--- src/rtl/mul_arb.sv ---
// Two-requester round-robin arbiter in front of a shift-add multiplier.
// One accepted request is multiplied over WIDTH cycles; the result is held
// with res_valid until the consumer takes it, then the arbiter reopens.
module mul_arb #(
    parameter int WIDTH = 5
) (
    input  logic                 clk,
    input  logic                 reset,
    input  logic [1:0]           req_valid,
    input  logic [WIDTH-1:0]     op_a0,
    input  logic [WIDTH-1:0]     op_b0,
    input  logic [WIDTH-1:0]     op_a1,
    input  logic [WIDTH-1:0]     op_b1,
    output logic [1:0]           req_ready,
    output logic                 res_valid,
    input  logic                 res_ready,
    output logic [2*WIDTH-1:0]   mul_out,
    output logic                 res_id,
    output logic                 busy
);

    localparam int CW = (WIDTH > 1) ? $clog2(WIDTH) : 1;
    localparam logic [CW-1:0] LAST = CW'(WIDTH - 1);

    localparam logic [1:0] IDLE = 2'd0;
    localparam logic [1:0] BUSY = 2'd1;
    localparam logic [1:0] DONE = 2'd2;

    logic [1:0]         state;
    logic [WIDTH-1:0]   a_q;
    logic [WIDTH-1:0]   b_q;
    logic [2*WIDTH-1:0] acc;
    logic [CW-1:0]      count;
    logic               id_q;
    logic               prio;      // requester favoured when both are valid
    logic               grant_id;
    logic               accept;
    logic [2*WIDTH-1:0] a_ext;
    logic [2*WIDTH-1:0] addend;

    // Grant selection: only offered in IDLE and never while reset is high
    always_comb begin
        req_ready = 2'b00;
        grant_id  = 1'b0;
        if (state == IDLE && !reset) begin
            case (req_valid)
                2'b01: begin
                    req_ready = 2'b01;
                    grant_id  = 1'b0;
                end
                2'b10: begin
                    req_ready = 2'b10;
                    grant_id  = 1'b1;
                end
                2'b11: begin
                    grant_id  = prio;
                    req_ready = prio ? 2'b10 : 2'b01;
                end
                default: begin
                    req_ready = 2'b00;
                    grant_id  = 1'b0;
                end
            endcase
        end
    end

    assign accept = |(req_valid & req_ready);

    // Partial product for the multiplier bit selected by the iteration counter
    always_comb begin
        a_ext  = {{WIDTH{1'b0}}, a_q};
        addend = b_q[count] ? (a_ext << count) : '0;
    end

    // Control FSM and datapath registers
    always_ff @(posedge clk) begin
        if (reset) begin
            state <= IDLE;
            a_q   <= '0;
            b_q   <= '0;
            acc   <= '0;
            count <= '0;
            id_q  <= 1'b0;
            prio  <= 1'b0;
        end else begin
            case (state)
                IDLE: begin
                    if (accept) begin
                        a_q   <= grant_id ? op_a1 : op_a0;
                        b_q   <= grant_id ? op_b1 : op_b0;
                        id_q  <= grant_id;
                        acc   <= '0;
                        count <= '0;
                        prio  <= ~grant_id;
                        state <= BUSY;
                    end
                end
                BUSY: begin
                    acc   <= acc + addend;
                    count <= count + 1'b1;
                    if (count == LAST) begin
                        state <= DONE;
                    end
                end
                DONE: begin
                    if (res_ready) begin
                        state <= IDLE;
                    end
                end
                default: state <= IDLE;
            endcase
        end
    end

    assign res_valid = (state == DONE);
    assign busy      = (state != IDLE);
    assign mul_out   = acc;
    assign res_id    = id_q;

endmodule

--- config.mk ---
export PLATFORM = ihp-sg13g2
export DESIGN_NAME = mul_arb
export DESIGN_NICKNAME = d
export VERILOG_FILES = /design/src/rtl/mul_arb.sv
export SDC_FILE = /design/constraint.sdc
export NUM_CORES = 1
export LEC_CHECK = 0
export ABC_AREA = 1
export BUFFER_PORTS_ARGS = -buffer_cell sg13g2_buf_2
export CAP_MARGIN = 20
export CORE_ASPECT_RATIO = 0.5
export CORE_MARGIN = 20
export CORE_UTILIZATION = 25
export DETAILED_ROUTE_END_ITERATION = 12
export SLEW_MARGIN = 20
export SYNTH_ARGS = -nofsm -noshare
export SYNTH_HDL_FRONTEND = slang
export SYNTH_SLANG_ARGS = --single-unit
export TNS_END_PERCENT = 100
--- constraint.sdc ---
create_clock -name clk -period 1.9 [get_ports clk]
set_input_delay 0.19 -clock clk [delete_from_list [all_inputs] [get_ports clk]]
set_output_delay 0.19 -clock clk [all_outputs]
set_load 0.005 [all_outputs]
# After elaboration in Yosys (flattened, before gate mapping)
# Cells that the tools add are included.
# totals
register_bits	27
input_bits	25
out_inout_bits	15
wordCells	49
# op_classes
addsub	2
order_cmp	1
eq_ne	9
n_shift	1
n_mux	18
bitwise_logic	2
reduce_logical	9
# ops
cell	n
$mux 10	2
$pmux 10 s2	1
$pmux 2 s3	2
$add 10x10->10	1
$mux 2	5
$mux 5	2
$shl 5x3->10	1
$eq 2x2->1 const B	3
$pmux 3 s2	1
$eq 2x1->1 const B	2
$lt 3x4->1 const B	1
$ne 2x2->1 const B	2
$reduce_and 2->1	2
$reduce_bool 2->1	2
$add 3x1->3 const B	1
$bmux 1 s3	1
$eq 3x3->1 const B	1
$mux 3	1
$reduce_and 3->1	1
$and 2x2->2	1
$logic_not 2->1	1
$mux 1	2
$ne 2x1->1 const B	1
$pmux 1 s2	1
other kinds (4)	4

# Logic depth before layout (Yosys ltp)
# Gate-level depths: netlist (run 1).
# depth
depth_word	7
depth_mapped	26
ltp_nobuf	25

# Worst setup path before layout (run 1)
# Ideal clock, no wire load.
# synth_timing
kind	reg2reg
from	register count[1]
to	register acc[9], in the netlist mul_out[9]
arrival_time_ns	1.692
required_time_ns	1.782
slack_ns	0.090
stages_incl_launch_ff	27
period_less_slack_ns	1.810
cell_sequence	dfrbpq_1 > buf_16 > nor2_2 > nand2_2 > nand2_2 > nor2_2 > nor2b_2 > nand3_1 > o21ai_1 > nand2_1 > nand2_2 > nand2_2 > nand2_2 > nand2_2 > nand2_2 > nand2_2 > nand2_2 > nand2_2 > nand2_2 > nand2_2 > nand2_2 > nand2_2 > nand2_2 > nand2_2 > nand2_2 > nand2_2 > nor2b_2
# synth_between
elab_chain_len	5
word_cells_on_any_way	6
# synth_lines
element	line_no	source
start, declared	33	logic [CW-1:0] count;
start signal, assigned	100	count <= count + 1'b1;
$bmux 1 s3	72	addend = b_q[count] ? (a_ext << count) : '0;
$mux 1 (implied by the code)	72	
$mux 10 *	72	
$add 10x10->10 *	99	acc <= acc + addend;
$pmux 10 s2 *	86	case (state)
end signal, assigned	99	
end, declared	32	logic [2*WIDTH-1:0] acc;
# Every way passes the cells marked *; elsewhere a longest branch is shown, timed or not. The select of a mux whose other input is x is not followed.
# A chain may end at the register's enable or synchronous reset.

# Worst setup path in the final report (run 1)
# layout_timing
from	register count[0]
to	register acc[9], in the netlist mul_out[9]
# The elaborated chain is that of the path after synthesis.

==> impl_metrics.ini, run 1 <==
[run_status]
status = finished, final reports clean

[detailed_routing]
ant_nets = 0
dr.pass1.iters = 4
drtIter0Drc = 66
drc = 0
drt-wirelength-per-cell_um = 19.1
drt-total-wl_um = 6400
drt-vias-per-instance = 5.11
num_vias = 1716

[worst_setup_path]
worstPathArrival_ns = 1.81
rrSetupSlack_ns = 0.12
cp.required_ns = 1.93
timing.rr.start = count[0]
path_max_fanout = 8
crit_end = mul_out[9]
ff2ff_path_depth = 22
cp-startpoint = count[0]
end_kind = register
crit_type = reg2reg
start_kind = register
r2r_end = mul_out[9]

[logic_synthesis]
yosysUniqueCellTypes = 23
synthTopCellsByCount = 35 x a21oi_1, 34 x nand2_1, 34 x o21ai_1
ys_seq_elements = 27
netlist_area_sq_mm = 0.00327
syn_avg_cell_area_sq_um = 13.3
yosysSeqAreaShare_pct = 40.5
synth-main-ff-cell = dfrbpq_1
ys_warn_count = 1
yosysTopAreaCell = dfrbpq_1
synth.top_cells.by_area = dfrbpq_1 40%, a21oi_1 9.7%, o21ai_1 9.4%
synthCells = 246
synth_top_cell_area_share_pct = 40.5
synth_most_common_cell = a21oi_1

[timing]
slew-limit-headroom_pct = 92.1
drv_fanout = 0
worst_slew_pin_slew_ns = 0.199
hold_violations = 0
fin_crit_sh_pct = 93.9
min_period_ns = 1.78
maxSlewViolCount = 0
max_clock_freq_ghz = 0.560
whs_ns = 0.208
tns_ns = 0
timing.final.ws_setup_ns = 0.115
final.setup_skew_ns = 0.00232
setup_viol = 0
rsz0062_at_grt = true

[die]
io_pins = 40
start_util_pct = 26.8
dieArea_sq_mm = 0.0244
row_count = 20
die_x_um = 202
fp.dieH_um = 121
n_tap_cell = 0
coreArea_sq_mm = 0.0122

[grt]
grt_overflow = 0
grt_max_degree = 9
track_usage_pct = 3.57
grt_pass1_vias = 1677
grt_antenna_before_repair = 0
grt_pass1_wl_um = 10100

[power]
p_leak_uw = 0.515
p_per_area_mw_per_mm2 = 347
peakVddDrop_mv = 3.08
p_total_uw = 1410

[cts]
tritoncts_num_sinks = 27
cts_root_buf = buf_8
path_clk_slew_ns = 0.03
clkLatencyLatePin_ns = 0.14
cts_tree = built
cts_buffer_depth = 2
h-tree-depth = 2
cts_buffers = 5

[placement]
io_buffers = 39
hpwl_um = 5230
place_ws_ns = 0.0255
gp_congestion = 0.475

[min_path]
hold_class = in2reg

[cells_and_area]
syn_to_final_growth_pct = 24.5
drive_gt1_share_pct = 23.8
regArea_sq_mm = 0.00133
n_antenna_cell = 0
finalNetCount = 362
fillers = 859
multi_input_area_sq_mm = 0.00171

[flow_run]
drv_cap = 0
metrics by stage:
step | area (sq um) | utilization, % | cells
floorplan | 3460 | - | 272
global placement | 3830 | 31.4 | 317
detailed placement | 3830 | 31.4 | 317
CTS | 3960 | 32.4 | 323
global route | 4070 | 33.4 | 336
finish | 4070 | 33.4 | 336
layer usage:
| metal | up-vias | track usage (%) | wire, um |
|---|---|---|---|
| Metal1 | 995 | - | - |
| Metal2 | 706 | 9.20 | 3620 |
| Metal3 | 15 | 5.59 | 2690 |
| Metal4 | 0 | 0 | 86 |
| Metal5 | - | 0 | 0 |
timing repair:
item / in CTS / in global routing
gates resized for setup: 0 / 5
setup endpoints to repair: 0 / 3
hold buffers: 0 / 0
setup buffers: 0 / 13
kinds of logic after synthesis:
| group | Yosys count | share of synthesized area (%) |
|---|---|---|
| xor gates and xnor gates | 3 | 1.33 |
| AOI/OAI and AO/OA | 79 | 23.0 |
| buffers and inverters | 33 | 7.38 |
| and+or+nand+nor | 103 | 27.6 |
| other | 1 | 0.222 |
| DFF | 27 | 40.5 |
critical path: stages (launching register included):
cell and delay [ns]:
dfrbpq_2 0.20, buf_8 0.09, o21ai_1 0.12, nand2_1 0.09, o21ai_1 0.10, nand3_1 0.14
nor2b_2 0.12, nand2_1 0.04, nand2_2 0.06, nand2_2 0.04, nand2_2 0.06, nand2_2 0.04
nand2_2 0.05, nand2_2 0.04, nand2_2 0.06, nand2_2 0.04, nand2_2 0.06, nand2_2 0.04
nand2_2 0.06, nand2_2 0.04, nand2_2 0.05, nand3_1 0.04, nor2b_2 0.09
power breakdown:
part	switching (uW)	internal, uW
clock network	141	196
logic	143	88.1
registers	18.0	825
registers in the layout (all words and copies together) (netlist names):
register and cells:
res_id 1, state 2, a_q 5, count 3, mul_out 10, b_q 5, prio 1
cell type report:
type                            count  area share (%)
Sequential cell                    27            32.6
Clock buffer                        5            2.90
Multi-Input combinational cell    185            42.1
Inverter                           24            3.34
Clock inverter                      1           0.134
Timing Repair Buffer               67            14.1
Tie cell                           27            4.81
cell usage in the layout (no fill, tap or decap), drive strengths merged:
cell     n
nand2   52
o21ai   34
nand2b   4
inv     25
dfrbpq  27
a221oi   2
a21oi   35
xnor2    2
nor3     4
nor2    22
tiehi   27
a21o     6
nor2b    7
xor2     1
nand3   14
buf     72
a22oi    2
how the worst min path moves through the flow:
| stage | end | depth (start not counted) | startpoint | slack [ns] |
|---|---|---|---|---|
| floorplan | b_q[1] | 2 | b_q[1] | 0.27 |
| global placement | b_q[2] | 2 | b_q[2] | 0.28 |
| detailed placement | b_q[2] | 2 | b_q[2] | 0.29 |
| CTS | state[1] | 2 | reset | 0.20 |
| global route | state[1] | 2 | reset | 0.21 |
| finish | state[1] | 2 | reset | 0.21 |
Note: power is estimated with default switching activity, not from simulation.
==> run 2, diff against run 1 <==
SETUP_SLACK_MARGIN = 0.3   (was default)
==> impl_metrics.ini, run 2 (same netlist as run 1, synthesis figures left out) <==
[run_status]
status = finished, violations left
violations = negative setup slack

[timing]
setup_viol = 1
maxSlewViolCount = 0
rsz0062_at_grt = true
drv_fanout = 0
slew-limit-headroom_pct = 91.5
max_clock_freq_ghz = 0.505
tns_ns = -0.0796
final.setup_skew_ns = 0.00290
worst_slew_pin_slew_ns = 0.213
fin_crit_sh_pct = 104
min_period_ns = 1.98
timing.final.ws_setup_ns = -0.0796
hold_violations = 0

[cts]
tritoncts_num_sinks = 27
cts_tree = built
clkLatencyLatePin_ns = 0.15
h-tree-depth = 2
cts_buffer_depth = 2
path_clk_slew_ns = 0.03
cts_root_buf = buf_8
cts_buffers = 5

[worst_setup_path]
cp.required_ns = 1.91
path_depth = 23
crit_type = reg2reg
crit_slowest_cell = dfrbpq_2
ff2ff_path_depth = 23
end_kind = register
r2r_end = count[0]
rrSetupSlack_ns = -0.08
worst_path_most_repeated_cell = buf_2
crit_path_cell_trace = buf_2 -> buf_1 -> buf_2 -> buf_2 -> buf_2 -> buf_2 -> buf_2 -> buf_2 -> buf_2 -> buf_2 -> buf_1 -> buf_1 -> buf_1 -> buf_1 -> buf_1 -> buf_1 -> buf_1 -> buf_2 -> buf_2 -> buf_1 -> buf_2 -> buf_1 -> a21oi_1
path_max_fanout = 4
cp-startpoint = count[0]
start_kind = register
cp_num_buf_inv = 22
critical-path-top-delay-family = buffers and inverters
timing.rr.start = count[0]
cpPeakStageDelay_ns = 0.20
worstPathArrival_ns = 1.99
crit_end = count[0]

[die]
n_tap_cell = 0
io_pins = 40
coreArea_sq_mm = 0.0122
dieArea_sq_mm = 0.0244
row_count = 20
fp.dieH_um = 121
start_util_pct = 26.8
die_x_um = 202

[cells_and_area]
fillers = 820
finalNetCount = 405
syn_to_final_growth_pct = 36.2
multi_input_area_sq_mm = 0.00173
regArea_sq_mm = 0.00133
drive_gt1_share_pct = 27.3
final_cell_mix = 60 x buf_2, 51 x buf_1, 34 x nand2_1, 34 x o21ai_1, 31 x a21oi_1
finalNonFillerCells = 381
largest_register_ffs = 10
final_common_cell = buf_2
n_antenna_cell = 0

[detailed_routing]
wl_metal2_um = 4380
dr.pass1.iters = 4
wl_metal3_um = 2850
num_vias = 1935
highest_layer = Metal4
metal4WireLength_um = 398
drt-wirelength-per-cell_um = 20.0
drt-vias-per-instance = 5.08
drt-total-wl_um = 7630
drtIter0Drc = 92
ant_nets = 0
drc = 0

[grt]
grt_overflow = 0
grt_antenna_before_repair = 0
track_usage_pct = 4.06
grt_pass1_wl_um = 11400
grt_pass1_vias = 1854
grt_max_degree = 9

[power]
peakVddDrop_mv = 8.39
p_total_uw = 1490
p_leak_uw = 0.501
p_per_area_mw_per_mm2 = 334

[min_path]
hold_class = in2reg

[placement]
place_inst = 319
hpwl_um = 5310
io_buffers = 39
place_ws_ns = 0.00309
gp_congestion = 0.475

[flow_run]
drv_cap = 0
run 2: cell count changes in the layout (fill, tap and decap cells not counted), sizes merged:
cell	delta
buf	+45
run 2: layout make-up:
| class | count | area share [%] |
|---|---|---|
| clock inverters | 1 | 0.122 |
| multi-input cells | 185 | 38.9 |
| tie cells | 27 | 4.40 |
| inverters | 24 | 3.05 |
| repair buffers | 110 | 20.7 |
| clock buffers | 7 | 2.97 |
| flip-flops and latches | 27 | 29.8 |
run 2: metrics by stage:
stage               hold WS (ns)  instance area (sq um)  utilization (%)
floorplan                  0.268                   3460                -
global placement           0.285                   3850             31.6
detailed placement         0.285                   3850             31.6
CTS                        0.204                   4330             35.6
global route               0.207                   4450             36.5
finish                     0.209                   4450             36.5
run 2: what timing repair did:
item                                    CTS  global route
hold buffers                              0             0
gates resized for setup                   6            21
pin swaps                                14             5
endpoints found under the setup margin    9            10
setup buffers                            45             9
run 2: how the worst min path moves through the flow:
stage | start | endpoint | slack (ns) | depth (start not counted)
final | reset | state[1] | 0.21 | 2
after global routing | reset | state[1] | 0.21 | 2
after CTS | reset | state[1] | 0.20 | 2
after detailed placement | b_q[2] | b_q[2] | 0.28 | 2
after global placement | b_q[2] | b_q[2] | 0.29 | 2
after floorplan | b_q[1] | b_q[1] | 0.27 | 2
run 2: where the power goes:
part / switching [uW] / internal [uW]
registers: 17.6 / 825
logic: 168 / 124
clock network: 144 / 208
run 2: per-layer routing:
layer	GRT usage (%)	up-vias
Metal1	-	1078
Metal2	11.3	789
Metal3	5.70	68
Metal4	0.0952	0
Metal5	0	-
run 2: worst reg2reg max path, stage by stage, from the launching register on:
cell and delay, ns:
dfrbpq_2 0.20, buf_2 0.08, buf_1 0.07, buf_2 0.07, buf_2 0.07, buf_2 0.07
buf_2 0.07, buf_2 0.07, buf_2 0.07, buf_2 0.07, buf_2 0.07, buf_1 0.06
buf_1 0.06, buf_1 0.07, buf_1 0.07, buf_1 0.07, buf_1 0.07, buf_1 0.07
buf_2 0.08, buf_2 0.07, buf_1 0.07, buf_2 0.08, buf_1 0.07, a21oi_1 0.09
==> run 3, diff against run 2 <==
CORE_ASPECT_RATIO = 2   (was 0.5)
==> impl_metrics.ini, run 3 (same netlist as run 1, synthesis figures left out) <==
[cells_and_area]
finalNonFillerCells = 359
n_antenna_cell = 0
stdcell_area_sq_mm = 0.00427
largest_register_ffs = 10
fin_util_pct = 33.4
final_cell_mix = 48 x buf_1, 41 x buf_2, 34 x o21ai_1, 33 x a21oi_1, 31 x nand2_1
syn_to_final_growth_pct = 30.7
drive_gt1_share_pct = 25.3
final_common_cell = buf_1
finalNetCount = 383

[worst_setup_path]
start_kind = register
rrSetupSlack_ns = 0.08
cp_num_buf_inv = 0
path_max_fanout = 6
cp.required_ns = 1.93
timing.rr.start = count[1]
crit_type = reg2reg
crit_slowest_cell = dfrbpq_2
cpPeakStageDelay_ns = 0.22
ff2ff_path_depth = 25
end_kind = register
worst_path_most_repeated_cell = nand2_2
worstPathArrival_ns = 1.85
r2r_end = mul_out[9]
critical-path-top-delay-family = simple AND/OR/NAND/NOR gates

[min_path]
hold_end = count[1]
worstHoldStart = reset
hold_class = in2reg
holdPathStages = 2

[timing]
slew-limit-headroom_pct = 90.8
timing.final.ws_setup_ns = 0.0787
max_clock_freq_ghz = 0.549
hold_violations = 0
final.setup_skew_ns = 0.00271
worst_slew_pin_slew_ns = 0.229
fin_crit_sh_pct = 95.9
maxSlewViolCount = 0
min_period_ns = 1.82
drv_fanout = 0
rsz0062_at_grt = true
setup_viol = 0

[cts]
cts_root_buf = buf_8
h-tree-depth = 2
cts_buffers = 5
clkLatencyLatePin_ns = 0.15
tritoncts_num_sinks = 27
postCtsHoldBufs = 0
cts_tree = built
path_clk_slew_ns = 0.03
cts_buffer_depth = 2

[power]
p_sw_uw = 325
peakVddDrop_mv = 5.60
p_leak_uw = 0.540
p_per_area_mw_per_mm2 = 343
power_frac_comb_pct = 18.3
clock_power_share_pct = 24.2
p_total_uw = 1470
internal-power_uw = 1140
p_sw_share_pct = 22.2
seq_power_share_pct = 57.6

[grt]
track_usage_pct = 4.36
grt_antenna_before_repair = 0
grt_pass1_vias = 1780
grt_overflow = 0
grt_pass1_wl_um = 11500
grt_max_degree = 9

[detailed_routing]
ant_nets = 0
drtIter0Drc = 118
num_vias = 1928
drt-total-wl_um = 7400
drt-vias-per-instance = 5.37
drt-wirelength-per-cell_um = 20.6
dr.pass1.iters = 4
drc = 0

[placement]
place_ws_ns = -0.0111
io_buffers = 39
hpwl_um = 5800
gp_congestion = 0.511
placed_area_sq_mm = 0.00384
place_inst = 318

[die]
coreArea_sq_mm = 0.0128
n_tap_cell = 0
io_pins = 40
start_util_pct = 25.5
fp.dieH_um = 202
die_x_um = 121
row_count = 42
dieArea_sq_mm = 0.0244

[run_status]
status = finished, final reports clean

[flow_run]
drv_cap = 0
## run 3: cell count changes in the layout (fill, tap and decap cells not counted), moves of 2 or more
cell,previous run,this run
inv_1,24,21
buf_1,51,48
nand2_1,34,31
a21oi_2,4,2
nand2_2,18,21
inv_2,0,3
buf_2,60,41
a21oi_1,31,33
## run 3: power groups by stage
stage,sequential [uW],clock (uW),combinational (uW)
floorplan,844,0,144
global placement,851,0,213
detailed placement,851,0,217
CTS,844,369,251
global route,847,388,303
finish,844,354,268
## run 3: worst max-delay path by stage
stage,from,end,slack (ns),cells past startpoint
floorplan,count[1],mul_out[9],0.11,26
global placement,count[0],mul_out[9],0.05,25
detailed placement,count[0],mul_out[9],-0.01,25
CTS,count[1],mul_out[9],0.10,25
global route,count[0],mul_out[9],-0.08,23
finish,count[1],mul_out[9],0.08,25
## run 3: cell type report
class	count	area (sq um)
timing repair buffer	88	729
clock inverter	1	5.44
sequential	27	1330
multi-input combinational	185	1740
clock buffer	7	132
tie	27	196
fill	911	8530
inverter	24	142
## run 3: per-layer routing
metal   global-route usage (%)  share of wire (%)  vias to the layer above  wire, um
Metal5                       0                  0                        -         0
Metal4                   0.244                8.5                        0       629
Metal3                    4.59                 30                       70      2210
Metal2                    13.6                 62                      816      4560
Metal1                       -                  -                     1042         -
## run 3: stage by stage
stage | setup TNS [ns] | hold slack (ns)
floorplan | 0 | 0.268
global placement | 0 | 0.282
detailed placement | -0.0111 | 0.284
CTS | 0 | 0.223
global route | -0.128 | 0.234
finish | 0 | 0.238
## run 3: timing repair
action	CTS	global route
cloned	0	0
pin swaps	14	11
endpoints found under the setup margin	9	11
gates resized for setup	6	8
setup buffers	24	9
